**src/rtl/sensor_scan_ctl.sv**
```systemverilog
`default_nettype none
// ============================================================================
// sensor_scan_ctl : round-robin sensor sampler with offset correction,
//                   range check, ack timeout and per-channel sticky errors.
// Revision: 1.0
// ============================================================================
module sensor_scan_ctl #(
  parameter int DataBits      = 10,
  parameter int Channels      = 4,
  parameter int ChBits        = 2,
  parameter int UpBound       = 1000,
  parameter int DownBound     = 16,
  parameter int ShiftValue    = 10,
  parameter int TimeoutCycles = 255
) (
  input  logic                Clk,
  input  logic                Reset,
  input  logic                ScanEnable,
  input  logic [Channels-1:0] ChannelMask,
  output logic                SampleReq,
  output logic [ChBits-1:0]   SampleCh,
  input  logic                SampleAck,
  input  logic [DataBits-1:0] SampleData,
  output logic                ResultValid,
  output logic [ChBits-1:0]   ResultCh,
  output logic [DataBits-1:0] FixedValue,
  output logic [2:0]          ErrorReturn,
  input  logic [Channels-1:0] ErrClear,
  output logic [Channels-1:0] StickyErr,
  output logic                Busy
);

  typedef enum logic [1:0] {
    IDLE  = 2'd0,
    REQ   = 2'd1,
    CHECK = 2'd2,
    OUT   = 2'd3
  } state_t;

  state_t              state_q;
  logic [ChBits-1:0]   last_ch_q;
  logic [7:0]          tmo_q;
  logic [DataBits-1:0] raw_q;
  logic                req_q;
  logic [ChBits-1:0]   ch_q;
  logic                valid_q;
  logic [ChBits-1:0]   res_ch_q;
  logic [DataBits-1:0] fixed_q;
  logic [2:0]          err_q;
  logic                busy_q;
  logic [Channels-1:0] sticky_q;
  logic [Channels-1:0] sticky_d;
  logic [Channels-1:0] sticky_set;

  logic [ChBits-1:0]   grant_ch;
  logic [ChBits-1:0]   cand_ch;
  logic                grant_hit;
  logic [DataBits:0]   diff;
  logic                out_of_range;

  // Walk downward so the nearest set bit above last_ch_q is the last one written.
  always_comb begin
    grant_ch  = '0;
    grant_hit = 1'b0;
    cand_ch   = '0;
    for (int off = Channels; off >= 1; off--) begin
      cand_ch = ChBits'((int'(last_ch_q) + off) % Channels);
      if (ChannelMask[cand_ch]) begin
        grant_ch  = cand_ch;
        grant_hit = 1'b1;
      end
    end
  end

  assign diff         = {1'b0, raw_q} - (DataBits+1)'(ShiftValue);
  assign out_of_range = (raw_q > DataBits'(UpBound)) || (raw_q < DataBits'(DownBound));

  // A set landing in OUT overrides a same-cycle clear of that bit.
  always_comb begin
    sticky_set = '0;
    if (state_q == OUT && err_q != 3'b000) begin
      sticky_set[ch_q] = 1'b1;
    end
    sticky_d = (sticky_q & ~ErrClear) | sticky_set;
  end

  always_ff @(posedge Clk or posedge Reset) begin
    if (Reset) begin
      state_q   <= IDLE;
      last_ch_q <= ChBits'(Channels - 1);
      tmo_q     <= '0;
      raw_q     <= '0;
      req_q     <= 1'b0;
      ch_q      <= '0;
      valid_q   <= 1'b0;
      res_ch_q  <= '0;
      fixed_q   <= '0;
      err_q     <= '0;
      busy_q    <= 1'b0;
      sticky_q  <= '0;
    end else begin
      sticky_q <= sticky_d;
      valid_q  <= 1'b0;
      case (state_q)
        IDLE: begin
          if (ScanEnable && grant_hit) begin
            ch_q    <= grant_ch;
            tmo_q   <= '0;
            err_q   <= '0;
            req_q   <= 1'b1;
            busy_q  <= 1'b1;
            state_q <= REQ;
          end
        end
        REQ: begin
          if (SampleAck) begin
            raw_q   <= SampleData;
            req_q   <= 1'b0;
            state_q <= CHECK;
          end else if (tmo_q == 8'(TimeoutCycles - 1)) begin
            err_q    <= 3'b100;
            fixed_q  <= '0;
            req_q    <= 1'b0;
            valid_q  <= 1'b1;
            res_ch_q <= ch_q;
            state_q  <= OUT;
          end else begin
            tmo_q <= tmo_q + 8'd1;
          end
        end
        CHECK: begin
          err_q    <= {1'b0, diff[DataBits], out_of_range};
          fixed_q  <= diff[DataBits] ? '0 : diff[DataBits-1:0];
          valid_q  <= 1'b1;
          res_ch_q <= ch_q;
          state_q  <= OUT;
        end
        OUT: begin
          last_ch_q <= ch_q;
          busy_q    <= 1'b0;
          state_q   <= IDLE;
        end
        default: state_q <= IDLE;
      endcase
    end
  end

  assign SampleReq   = req_q;
  assign SampleCh    = ch_q;
  assign ResultValid = valid_q;
  assign ResultCh    = res_ch_q;
  assign FixedValue  = fixed_q;
  assign ErrorReturn = err_q;
  assign StickyErr   = sticky_q;
  assign Busy        = busy_q;

endmodule
`default_nettype wire

```
**config.mk**
```make
export PLATFORM = asap7
export DESIGN_NAME = sensor_scan_ctl
export DESIGN_NICKNAME = d
export VERILOG_FILES = /design/src/rtl/sensor_scan_ctl.sv
export SDC_FILE = /design/constraint.sdc
export NUM_CORES = 1
export LEC_CHECK = 0
export ABC_AREA = 1
export BUFFER_PORTS_ARGS = -buffer_cell BUFx2_ASAP7_75t_R
export CORE_AREA = 2.5 2.5 12.3 12.5
export CORNER = BC
export CTS_BUF_LIST = BUFx4_ASAP7_75t_R
export CTS_CLUSTER_SIZE = 8
export DETAILED_ROUTE_END_ITERATION = 8
export DIE_AREA = 0 0 14.8 15
export GPL_ROUTABILITY_DRIVEN = 0
export PLACE_DENSITY = 0.76
export SYNTH_ARGS = -nofsm -noshare
export SYNTH_HDL_FRONTEND = slang
export SYNTH_SLANG_ARGS = --single-unit
export TNS_END_PERCENT = 30
```
**constraint.sdc**
```tcl
# times in ps, capacitances in fF
create_clock -name Clk -period 220 [get_ports Clk]
set_clock_uncertainty 5 [all_clocks]
set_input_delay 22 -clock Clk [delete_from_list [all_inputs] [get_ports Clk]]
set_output_delay 22 -clock Clk [all_outputs]
set_load 0.5 [all_outputs]
```
# Word level (Yosys, flattened, before mapping)
# Cells that the tools add are included.
[op_classes] addsub=6 mul=0 n_div=0 order_cmp=8 n_eq_ne=9 shifts=0 mux=46 bitwise=3 n_reduce_logical=18
[op_table] op="$mux 10" count=3
[op_table] op="$mux 8" count=3
[op_table] op="$pmux 10 s2" count=1
[op_table] op="$mux 2" count=9
[op_table] op="$pmux 8 s2" count=1
[op_table] op="$lt 2x3->1 const B" count=5
[op_table] op="$mux 1" count=14
[op_table] op="$sub 10x4->11 const B" count=1
[op_table] op="$gt 10x10->1 const B" count=1
[op_table] op="$lt 10x5->1 const B" count=1
[op_table] op="$mux 3" count=3
[op_table] op="$pmux 3 s3" count=1
[op_table] op="$add 8x1->8 const B" count=1
[op_table] op="$bmux 1 s2" count=4
[op_table] op="$eq 8x8->1 const B" count=1
[op_table] op="$ne 2x2->1 const B" count=4
[op_table] op="$pmux 2 s4" count=1
[op_table] op="$reduce_and 2->1" count=4
[op_table] op="$reduce_and 4->1" count=2
[op_table] op="$pmux 1 s2" count=3
[op_table] op="$reduce_and 3->1" count=2
[op_table] op="$reduce_bool 2->1" count=3
[op_table] op="$reduce_bool 3->1" count=2
[op_table] op="$add 2x1->2 const B" count=2
[op_table] op="other kinds (14)" count=18
[word_totals] ff_bits=46 latch_bits=0 ram_bits=0 romBits=0 input_bits=22 output_inout_bits=24 elab_cells=102 mem_count=0

# Depth between registers and ports, before layout
# Gate-level depths: netlist of the first run.
[depth] ltp_word=10 mapped_depth=10 mapped_depth_nobuf=9

# Worst setup path before layout of the first run
# OpenSTA, ideal clock, no wires.
[synth_path] path_kind="reg-to-reg" startpoint="register tmo_q[3]" endpoint="register fixed_q[0] (netlist: FixedValue[0])" setup_ps=15.6 t_arrival_ps=178.3 slack_ps=21.1 path_stages_with_launch=10 period_less_slack_ps=198.9 path_cell_list="DFFASRHQNx1 NOR2x2 INVx1 NOR2x1 NAND2x1 NOR2x2 NOR2x2 NOR2x2 BUFx6f OAI22x1"
[synth_between] elab_chain_len=3
[synth_rtl] element="from (decl)" line_no="42" source="logic [7:0] tmo_q;"
[synth_rtl] element="from (signal assigned)" line_no="128" source="tmo_q <= tmo_q + 8'd1;"
[synth_rtl] element="$eq 8x8->1" line_no="120" source="end else if (tmo_q == 8'(TimeoutCycles - 1)) begin"
[synth_rtl] element="$ne 2x2->1 (no line)"
[synth_rtl] element="$reduce_and 3->1 (no line)"
[synth_rtl] element="to (signal assigned)" line_no="133" source="fixed_q <= diff[DataBits] ? '0 : diff[DataBits-1:0];"
[synth_rtl] element="to (decl)" line_no="48" source="logic [DataBits-1:0] fixed_q;"
# No other way between the ends.
# A chain may end at the register's enable or synchronous reset.

# Final worst setup path of the first run
[layout_path] startpoint="register last_ch_q[0]" endpoint="register ch_q[1] (netlist: SampleCh[1])"
[layout_between] elab_chain_len=9 word_cells_on_any_way=22 cone_classes="4 x add/sub; 16 x mux; 2 x reduce/logical"
[layout_rtl] element="from (decl)" line_no="41" source="logic [ChBits-1:0] last_ch_q;"
[layout_rtl] element="from (signal assigned)" line_no="90" source="last_ch_q <= ChBits'(Channels - 1);"
[layout_rtl] element="from (signal assigned)" line_no="139" source="last_ch_q <= ch_q;"
[layout_rtl] element="$add 2x1->2" line_no="67" source="cand_ch = ChBits'((int'(last_ch_q) + off) % Channels);"
[layout_rtl] element="$bmux 1 s2" line_no="68" source="if (ChannelMask[cand_ch]) begin"
[layout_rtl] element="$mux 1 (implied by the code)" line_no="68"
[layout_rtl] element="$mux 1 (4 in series)" line_no="68"
[layout_rtl] element="$logic_and 1x1->1" line_no="106" source="if (ScanEnable && grant_hit) begin"
[layout_rtl] element="$reduce_and 2->1 (no line)"
[layout_rtl] element="to (signal assigned)" line_no="107" source="ch_q <= grant_ch;"
[layout_rtl] element="to (decl)" line_no="45" source="logic [ChBits-1:0] ch_q;"
# Parallel ways exist; a longest one is shown, timed or not. The select of a mux whose other input is x is not followed.

==> Implementation_results.wiki, run 1 <==
{| class="wikitable"
! Metric !! Value
|-
| Dominant cells by area after synthesis || DFFASRHQNx1, NAND2x1, OAI21x1, NOR2x1, INVx1
|-
| Boundary pin count || 46
|-
| Die span in y || 15 µm
|-
| Number of H-tree branching levels || 2
|-
| Cell row count || 36
|-
| Die width || 14.8 µm
|-
| Period Utilization, post-route || 94.6%
|-
| Library cell used as clock root buffer || BUFx4
|-
| Setup Total Neg Slack || 0 ps
|-
| Element type at the critical path end || register
|-
| Starting utilization of the core area || 44.6%
|-
| Max-Slew Margin vs Limit || 68.5%
|-
| Synthesized instance count || 313
|-
| Final hold violation count || 0
|-
| Total length of routed M4 wires || 59 µm
|-
| Minimum clock period after layout || 208 ps
|-
| Via count of the first global-routing pass || 2,842
|-
| Final setup violation count || 0
|-
| Longest Clk Path Bufs || 2
|-
| Peak Freq || 4800 MHz
|-
| RSZ-0062 raised after global routing || false
|-
| Clock tree from TritonCTS || done
|-
| Largest fanout on the critical path || 13
|-
| Largest net degree at the start of global routing || 23
|-
| Cell area after layout || 53.0 µm²
|-
| Vias after detailed routing || 2,971
|-
| DR iter-0 viols || 42
|-
| Filler Cells Inserted || 476
|-
| Type of origin of the critical path || register
|-
| Skew-Pair Late Insertion Delay || 44 ps
|-
| Number of flip-flops and latches in the synthesized netlist || 46
|-
| Post-layout util || 56.0%
|-
| Uppermost layer routed || M5
|-
| Detail-routed net length per standard cell || 1.51 µm
|-
| Synth area leader || DFFASRHQNx1
|-
| Distinct cell type count of the synthesized netlist || 27
|-
| Total Wirelength || 787 µm
|-
| DR DRC count || 0
|-
| Router iterations before antenna repair || 3
|-
| Leakage power || 25.3 nW
|-
| Share of Yosys cell area claimed by the top area cell type || 41.4%
|-
| Global-route wire length before repair || 1.33 mm
|-
| Die Outline Area || 222 µm²
|-
| Max IR drop VDD || 8.45 mV
|-
| M3 routed WL || 376 µm
|-
| CTS clock-pin slew for the worst setup and hold paths || 19 ps
|-
| Floorplan core area || 94.5 µm²
|-
| Arrival @ worst endpoint || 232 ps
|-
| WP data required || 244 ps
|-
| Power per cell area || 33,900 nW/µm²
|-
| Final Total Pwr || 0.00179 W
|-
| Antenna cells || 0
|-
| Post-route M2 wirelength || 317 µm
|-
| Max-cap violations || 0
|-
| CTS Buf Count || 5
|-
| Detail Route Antenna Nets || 0
|-
| Net count of the finished layout || 469
|-
| Max-slew violation count || 0
|-
| IO buf count || 45
|-
| Sink count of the clock tree || 46
|-
| Warnings from Yosys || 1
|-
| Number of vias per cell after detailed routing || 5.71
|-
| Total cell area at the placement stage || 49.9 µm²
|-
| Layout Area Growth over Synthesis || 25.6%
|-
| Total congestion overflow after global routing || 0
|-
| Hold crit path type || in2async
|-
| Avg Inst Size Synth || 0.135 µm²
|-
| Run status || finished clean
|-
| Layout cell share with drive strength beyond 1 || 29.5%
|-
| Area of the mapped netlist || 42.2 µm²
|-
| Sum of net half-perimeters after detailed placement || 643 µm
|-
| Share of synthesized area occupied by flip-flops and latches || 41.4%
|-
| Critical setup path kind || reg2reg
|-
| Aggregate global-route resource usage || 4.42%
|-
| Worst Max-Slew Pin Slew || 101 ps
|}
## layout by cell type, fill, tap and decap left out, drive strengths merged
cell	n
AO21	17
OAI21	29
NAND3	11
NAND2	49
NOR2	41
XOR2	7
AND4	1
OAI22	9
OR5	1
INV	65
DFFASRHQN	46
BUF	93
TIEHI	46
OR4	1
AND3	1
XNOR2	1
AOI21	9
OR3	1
AND2	9
AO32	4
OA21	7
## logic make-up after synthesis
| family | synth area share, % |
|---|---|
| other | 0.104 |
| buffers and inverters | 8.37 |
| flip-flops | 41.4 |
| XOR/XNOR | 3.04 |
| AND/OR/NAND/NOR | 27.2 |
| AO/OA/AOI/OAI | 20.0 |
## power breakdown
group	total, W	internal (W)	switching [W]	leakage, nW
Combinational	0.00106	0.000450	0.000606	19.7
Sequential	0.000573	0.000451	0.000123	5.09
Clock	0.000164	0.0000611	0.000103	0.511
## cell usage after synthesis (all sizes together)
master / n
INV: 62
NAND2: 49
DFFASRHQN: 46
NOR2: 41
OAI21: 29
AO21: 17
NAND3: 11
AND2: 9
AOI21: 9
OAI22: 9
OA21: 7
XOR2: 7
BUF: 6
AO32: 4
AND3: 1
AND4: 1
OR3: 1
OR4: 1
OR5: 1
TIEHI: 1
XNOR2: 1
## cell type report
cell class / count / area (µm²) / area share, %
Sequential cell: 46 / 17.4 / 32.9
Inverter: 62 / 2.77 / 5.23
Tap cell: 72 / 2.10 / 3.96
Clock buffer: 5 / 0.510 / 0.964
Timing Repair Buffer: 88 / 6.78 / 12.8
Tie cell: 46 / 2.01 / 3.80
Multi-Input combinational cell: 198 / 21.1 / 39.9
Clock inverter: 3 / 0.204 / 0.385
## path summary, 6_finish.rpt
| check | end | startpoint | slack [ps] | cells after the start |
|---|---|---|---|---|
| worst max-delay path | SampleCh[1]$_DFFE_PP0P_ | last_ch_q[0]$_DFFE_PP1P_ | 12 | 9 |
| worst min-delay path | ResultValid$_DFF_PP0_ | Reset | 5 | 3 |
| worst max register to register | SampleCh[1]$_DFFE_PP0P_ | last_ch_q[0]$_DFFE_PP1P_ | 12 | 9 |
| worst min register to register | FixedValue[2]$_DFFE_PP0P_ | FixedValue[2]$_DFFE_PP0P_ | 33 | 1 |
| max in group asynchronous | FixedValue[0]$_DFFE_PP0P_ | Reset | 146 | 4 |
| min in group Clk | ErrorReturn[2]$_DFFE_PP0P_ | SampleAck | 6 | 4 |
## repair_timing
item | in CTS | in global routing
hold buffers | 30 | 0
setup buffers | 0 | 1
setup endpoints to repair | 0 | 8
resized for setup | 0 | 1
hold endpoints to repair | 24 | 0
## metal layers
metal | vias up | global-route usage (%)
M7 | - | 0
M6 | 0 | 0
M5 | 0 | 1.54
M4 | 25 | 0.935
M3 | 139 | 8.62
M2 | 1604 | 10.3
M1 | 1203 | -
## metrics by stage
| stage | hold slack (ps) | instances | setup WS [ps] |
|---|---|---|---|
| 4_1_cts | 4.39 | 519 | 0.986 |
| 3_3_place_gp | 31.8 | 481 | 8.45 |
| 2_1_floorplan | 19.9 | 358 | 21.1 |
| 6_report | 4.68 | 520 | 11.9 |
| 3_5_place_dp | 32.0 | 481 | 2.79 |
| 5_1_grt | 5.02 | 520 | 2.73 |
## registers in the layout, summed over array words and instances (netlist names), 3 cells and up
register	cells
tmo_q	8
raw_q	10
ErrorReturn	3
FixedValue	10
StickyErr	4
## worst max-delay path, cell delays in order, from the launching register on
cell	delay, ps
DFFASRHQNx1	48
BUFx6f	22
NAND2x1	15
OAI21x1	17
NOR2x2	12
AOI21x1	18
NAND2x1	20
BUFx3	19
NAND2x1	8
OAI21x1	6
No activity file was read; power rests on OpenSTA's default activity.
==> run 2, diff against run 1 <==
==> constraint.sdc (replaced) <==
# times in ps, capacitances in fF
create_clock -name Clk -period 220 [get_ports Clk]
set_clock_uncertainty 5 [all_clocks]
set_input_delay 0 -clock Clk [delete_from_list [all_inputs] [get_ports Clk]]
set_output_delay 0 -clock Clk [all_outputs]
set_load 0.5 [all_outputs]
==> Implementation_results.wiki, run 2 (synthesized netlist as in run 1, its figures left out) <==
{| class="wikitable"
! Metric !! Value
|-
| Net count of the finished layout || 505 (+7.7%)
|-
| Number of vias per cell after detailed routing || 5.71 (-0.15%)
|-
| Longest Clk Path Bufs || 2 (unchanged)
|-
| Filler Cells Inserted || 476 (unchanged)
|-
| Number of H-tree branching levels || 2 (unchanged)
|-
| Max-slew violation count || 0 (unchanged)
|-
| Run status || finished clean
|-
| Final setup violation count || 0 (unchanged)
|-
| Critical-path cell with the highest stage delay || DFFASRHQNx1
|-
| CTS Buf Count || 5 (unchanged)
|-
| Max-cap violations || 0 (unchanged)
|-
| Total congestion overflow after global routing || 0 (unchanged)
|-
| Max IR drop VDD || 8.24 mV (-2.5%)
|-
| Crit path largest cell delay || 51 ps (+3 ps)
|-
| Starting utilization of the core area || 44.6% (unchanged)
|-
| Layout Area Growth over Synthesis || 31.9%
|-
| Largest fanout on the critical path || 14 (+1)
|-
| Minimum clock period after layout || 208 ps (+0.208 ps)
|-
| Setup Total Neg Slack || 0 ps (unchanged)
|-
| Total cell area at the placement stage || 49.9 µm² (unchanged)
|-
| Period Utilization, post-route || 94.7% (about the same)
|-
| Layout cell share with drive strength beyond 1 || 34.7% (+5.2 points)
|-
| Antenna cells || 0 (unchanged)
|-
| Aggregate global-route resource usage || 4.69% (+0.27 points)
|-
| Worst Setup SP || tmo_q[3]$_DFFE_PP0P_
|-
| Leakage power || 27.0 nW (+6.5%)
|-
| Launching point of the worst reg2reg path || tmo_q[3]$_DFFE_PP0P_
|-
| Critical path capture point || ResultCh[0]$_DFFE_PP0P_
|-
| Most common cell after layout, fill and taps aside || BUFx2
|-
| Clock tree from TritonCTS || done
|-
| Cell row count || 36 (unchanged)
|-
| DR iter-0 viols || 46 (+9.5%)
|-
| Worst Max-Slew Pin Slew || 75.1 ps (-25.6 ps)
|-
| Skew-Pair Late Insertion Delay || 44 ps (about the same)
|-
| Final hold violation count || 0 (unchanged)
|-
| Sink count of the clock tree || 46 (unchanged)
|-
| Number of cells on the critical path || 9 (unchanged)
|-
| Power per cell area || 33,400 nW/µm² (-1.3%)
|-
| Critical setup path kind || reg2reg
|-
| Cell with the most instances on the worst path || NOR2x2
|-
| Die span in y || 15 µm (unchanged)
|-
| Largest net degree at the start of global routing || 23 (unchanged)
|-
| Global-route wire length before repair || 1.41 mm (+5.9%)
|-
| Detail-routed net length per standard cell || 1.52 µm (+0.30%)
|-
| Final Total Pwr || 0.00186 W (+3.6%)
|-
| Floorplan core area || 94.5 µm² (unchanged)
|-
| Die width || 14.8 µm (unchanged)
|-
| DR DRC count || 0 (unchanged)
|-
| Element type at the critical path end || register
|-
| Number of buffers and inverters on the critical path || 1 (-1)
|-
| Arrival @ worst endpoint || 241 ps (+9 ps)
|-
| Router iterations before antenna repair || 3 (unchanged)
|-
| IO buf count || 45 (unchanged)
|-
| Highest-count cells in the layout ignoring fill and taps || BUFx2, INVx1, NAND2x1
|-
| Worst-case reg-to-reg path depth || 9 (unchanged)
|-
| Setup slack, reg-to-reg || 12 ps (about the same)
|-
| Peak Freq || 4800 MHz (about the same)
|-
| Vias after detailed routing || 3,172 (+6.8%)
|-
| Reg2reg end || ResultCh[0]$_DFFE_PP0P_
|-
| CTS clock-pin slew for the worst setup and hold paths || 22 ps (+2 ps)
|-
| Library cell used as clock root buffer || BUFx4
|-
| Hold crit path type || in2reg
|-
| Ordered cell list for the critical path || NOR2x2 -> INVx1 -> NOR2x1 -> NAND2x1 -> NOR2x2 -> NOR2x2 -> NOR2x2 -> NAND2x1 -> OAI21x1
|-
| Sum of net half-perimeters after detailed placement || 643 µm (unchanged)
|-
| Cell area after layout || 55.6 µm² (+5.0%)
|-
| Total Wirelength || 844 µm (+7.2%)
|-
| Die Outline Area || 222 µm² (unchanged)
|-
| RSZ-0062 raised after global routing || false
|-
| WP data required || 252 ps (+9 ps)
|-
| Via count of the first global-routing pass || 3,018 (+6.2%)
|-
| Detail Route Antenna Nets || 0 (unchanged)
|-
| Cell class contributing the biggest share of worst-path delay || simple AND/OR/NAND/NOR gates
|-
| Max-Slew Margin vs Limit || 76.5% (+8.0 points)
|-
| Type of origin of the critical path || register
|-
| Boundary pin count || 46 (unchanged)
|}
run 2: cell count changes in the layout (fill, tap and decap cells not counted):
cell   delta
BUFx2    +36
run 2: layer usage:
metal	routed length [µm]	track usage [%]	up-vias
M1	-	-	1275
M2	323	10.5	1727
M3	423	9.61	145
M4	67	1.10	25
M5	30	1.43	0
M6	0	0	0
M7	0	0	-
run 2: what timing repair did:
item                                    in CTS  in global routing
hold endpoints to repair                    36                  0
setup buffers                                0                  1
endpoints found under the setup margin       0                  8
hold buffers                                66                  0
gates resized for setup                      0                  1
run 2: how the worst min path moves through the flow:
stage | from | to | slack (ps) | depth (start not counted)
final | ScanEnable | tmo_q[3]$_DFFE_PP0P_ | 0.6 | 6
after global routing | ErrClear[3] | StickyErr[3]$_DFF_PP0_ | 2 | 6
after CTS | ErrClear[1] | StickyErr[1]$_DFF_PP0_ | 0.5 | 6
after detailed placement | SampleData[3] | raw_q[3]$_DFFE_PP0P_ | 10 | 2
after global placement | SampleData[1] | raw_q[1]$_DFFE_PP0P_ | 10 | 2
after floorplan | SampleData[8] | raw_q[8]$_DFFE_PP0P_ | -2 | 1
run 2: report_power, final:
part	internal (W)	switching [W]	total, W	leakage [nW]
logic	0.000494	0.000623	0.00112	21.4
registers	0.000451	0.000125	0.000576	5.09
clock network	0.0000612	0.000104	0.000165	0.511
run 2: cell type report:
type / count / area (µm²) / area share, %
multi-input cells: 198 / 21.1 / 38.0
repair buffers: 124 / 9.40 / 16.9
tie cells: 46 / 2.01 / 3.62
flip-flops and latches: 46 / 17.4 / 31.4
clock buffers: 5 / 0.510 / 0.918
inverters: 62 / 2.77 / 4.98
well taps: 72 / 2.10 / 3.78
clock inverters: 3 / 0.204 / 0.367
run 2: through the flow:
step | hold slack, ps | setup WS (ps) | utilization, % | cells
2_1_floorplan | -2.08 | 21.1 | - | 358
3_3_place_gp | 9.77 | 8.45 | 52.8 | 481
3_5_place_dp | 10.0 | 2.79 | 52.8 | 481
4_1_cts | 0.479 | 0.986 | 58.7 | 555
5_1_grt | 1.82 | 2.45 | 58.8 | 556
6_report | 0.649 | 11.7 | 58.8 | 556
run 2: worst reg2reg max path: stages, from the launching register on:
cell and delay, ps:
DFFASRHQNx1 51, NOR2x2 15, INVx1 10, NOR2x1 9
NAND2x1 20, NOR2x2 17, NOR2x2 14, NOR2x2 29
NAND2x1 21, OAI21x1 11
==> run 3, diff against run 2 <==
clock period = 240 ps   (was 220 ps; I/O delays follow)
==> Implementation_results.wiki, run 3 (synthesized netlist as in run 1, its figures left out) <==
{| class="wikitable"
! Metric !! Value
|-
| Run status || finished clean
|-
| Vias after detailed routing || 3,105 (-2.1%)
|-
| Cell class contributing the biggest share of worst-path delay || compound AO/OA/AOI/OAI gates
|-
| GRT Max-Usage Layer || M2
|-
| Cell with the most instances on the worst path || OAI21x1
|-
| Net count of the finished layout || 497 (-1.6%)
|-
| Starting utilization of the core area || 44.6% (unchanged)
|-
| Hold crit path type || in2reg
|-
| Setup Total Neg Slack || 0 ps (unchanged)
|-
| Layout Area Growth over Synthesis || 30.1%
|-
| Period Utilization, post-route || 91.5% (-3.2 points)
|-
| Clock tree from TritonCTS || done
|-
| Min Hold Slack || 1.02 ps (+0.371 ps)
|-
| Router iterations before antenna repair || 4 (+1)
|-
| Number of vias per cell after detailed routing || 5.67 (-0.68%)
|-
| Largest net degree at the start of global routing || 25 (+8.7%)
|-
| Skew-Pair Late Insertion Delay || 44 ps (about the same)
|-
| Ordered cell list for the critical path || BUFx6f -> NAND2x1 -> OAI21x1 -> NOR2x2 -> AOI21x1 -> OAI21x1 -> NOR2x2 -> OAI21x1
|-
| Post-CTS Setup Inserts || 0 (unchanged)
|-
| Critical-path cell with the highest stage delay || DFFASRHQNx1
|-
| Longest Clk Path Bufs || 2 (unchanged)
|-
| Leakage power || 26.1 nW (-3.3%)
|-
| DR DRC count || 0 (unchanged)
|-
| Max-slew violation count || 0 (unchanged)
|-
| Sum of net half-perimeters after detailed placement || 634 µm (-1.3%)
|-
| Minimum clock period after layout || 220 ps (+11.3 ps)
|-
| Peak Freq || 4550 MHz (-5.1%)
|-
| Aggregate global-route resource usage || 4.70% (+0.0096 points)
|-
| Cell row count || 36 (unchanged)
|-
| CTS clock-pin slew for the worst setup and hold paths || 19 ps (-3 ps)
|-
| Power per cell area || 30,700 nW/µm² (-8.3%)
|-
| Max IR drop VDD || 7.78 mV (-5.6%)
|-
| RSZ-0062 raised after global routing || false
|-
| Detail-routed net length per standard cell || 1.53 µm (+0.86%)
|-
| Max-Slew Margin vs Limit || 75.4% (-1.1 points)
|-
| Element type at the critical path end || register
|-
| Number of instances resized during post-cts repair || 0 (unchanged)
|-
| M2 usage in global routing || 10.6% (+0.084 points)
|-
| Final Total Pwr || 0.00168 W (-9.5%)
|-
| Sink count of the clock tree || 46 (unchanged)
|-
| Most common cell after layout, fill and taps aside || BUFx2
|-
| Type of origin of the critical path || register
|-
| Via count of the first global-routing pass || 2,962 (-1.9%)
|-
| CTS Buf Count || 5 (unchanged)
|-
| WP data required || 265 ps (+12 ps)
|-
| Detail Route Antenna Nets || 0 (unchanged)
|-
| Total Wirelength || 839 µm (-0.59%)
|-
| Boundary pin count || 46 (unchanged)
|-
| Highest-count cells in the layout ignoring fill and taps || BUFx2, INVx1, NAND2x1
|-
| Antenna cells || 0 (unchanged)
|-
| Floorplan core area || 94.5 µm² (unchanged)
|-
| Crit path largest cell delay || 44 ps (-7 ps)
|-
| Number of buffers and inverters on the critical path || 1 (unchanged)
|-
| Total cell area at the placement stage || 49.2 µm² (-1.4%)
|-
| Total congestion overflow after global routing || 0 (unchanged)
|-
| Cts hold-fix bufs || 67 (+1.5%)
|-
| Arrival @ worst endpoint || 244 ps (+4 ps)
|-
| Die span in y || 15 µm (unchanged)
|-
| M3 routing resource usage after global routing || 9.61% (unchanged)
|-
| Final hold violation count || 0 (unchanged)
|-
| Cell area after layout || 54.9 µm² (-1.3%)
|-
| Post-layout util || 58.1% (-0.77 points)
|-
| Number of H-tree branching levels || 2 (unchanged)
|-
| Final setup violation count || 0 (unchanged)
|-
| Die Outline Area || 222 µm² (unchanged)
|-
| Global-route wire length before repair || 1.40 mm (-0.35%)
|-
| DR iter-0 viols || 50 (+8.7%)
|-
| Critical setup path kind || reg2reg
|-
| Setup slack, reg-to-reg || 20 ps (+9 ps)
|-
| IO buf count || 45 (unchanged)
|-
| M4 Usage GRT || 0.881% (-0.22 points)
|-
| Layout cell share with drive strength beyond 1 || 33.4% (-1.3 points)
|-
| Largest fanout on the critical path || 17 (+3)
|-
| Worst Max-Slew Pin Slew || 78.7 ps (+3.58 ps)
|-
| Die width || 14.8 µm (unchanged)
|-
| Max-cap violations || 0 (unchanged)
|-
| Library cell used as clock root buffer || BUFx4
|}
-- run 3: cell types whose count changed in the layout (fill, tap and decap cells not counted) --
cell,delta
BUFx2,+1
INVx3,-1
INVx4,+1
INVx1,+1
BUFx3,-8
INVx2,-2
BUFx4,+1
BUFx6f,-1
-- run 3: routing by layer --
layer  routed length (µm)  share of wire, %
M2                    321                38
M3                    427                51
M4                     55               6.6
M5                     34               4.1
M6                      0                 0
M7                      0                 0
-- run 3: worst paths after layout --
| kind | from | end | depth (start not counted) |
|---|---|---|---|
| worst max-delay path | last_ch_q[0]$_DFFE_PP1P_ | tmo_q[1]$_DFFE_PP0P_ | 8 |
| worst min-delay path | ErrClear[2] | StickyErr[2]$_DFF_PP0_ | 6 |
| worst max register to register | last_ch_q[0]$_DFFE_PP1P_ | tmo_q[1]$_DFFE_PP0P_ | 8 |
| min in group asynchronous | Reset | FixedValue[9]$_DFFE_PP0P_ | 6 |
| max in group asynchronous | Reset | last_ch_q[0]$_DFFE_PP1P_ | 6 |
| worst min register to register | FixedValue[5]$_DFFE_PP0P_ | FixedValue[5]$_DFFE_PP0P_ | 1 |
-- run 3: stage by stage --
step / worst slack (ps) / std cells
detailed placement: 23.8 / 473
CTS: 21.6 / 548
global placement: 29.6 / 473
global route: 11.4 / 548
floorplan: 41.1 / 358
finish: 20.4 / 548
-- run 3: layout make-up --
type                       count  area (µm²)
sequential                    46        17.4
clock buffer                   6       0.612
inverter                      62        2.76
tap                           72        2.10
fill                         466        39.6
multi-input combinational    198        21.1
timing repair buffer         116        8.63
clock inverter                 2       0.160
tie                           46        2.01
-- run 3: tightest hold or removal path, stage by stage --
cell,delay [ps]
BUFx2,10
BUFx2,11
BUFx2,11
INVx1,4
BUFx2,12
AO32x1,13
-- run 3: power by group --
part | switching (W) | leakage [nW] | internal (W)
sequential | 0.000118 | 5.09 | 0.000413
combinational | 0.000559 | 20.4 | 0.000431
clock | 0.0000949 | 0.571 | 0.0000649
total | 0.000772 | 26.1 | 0.000909
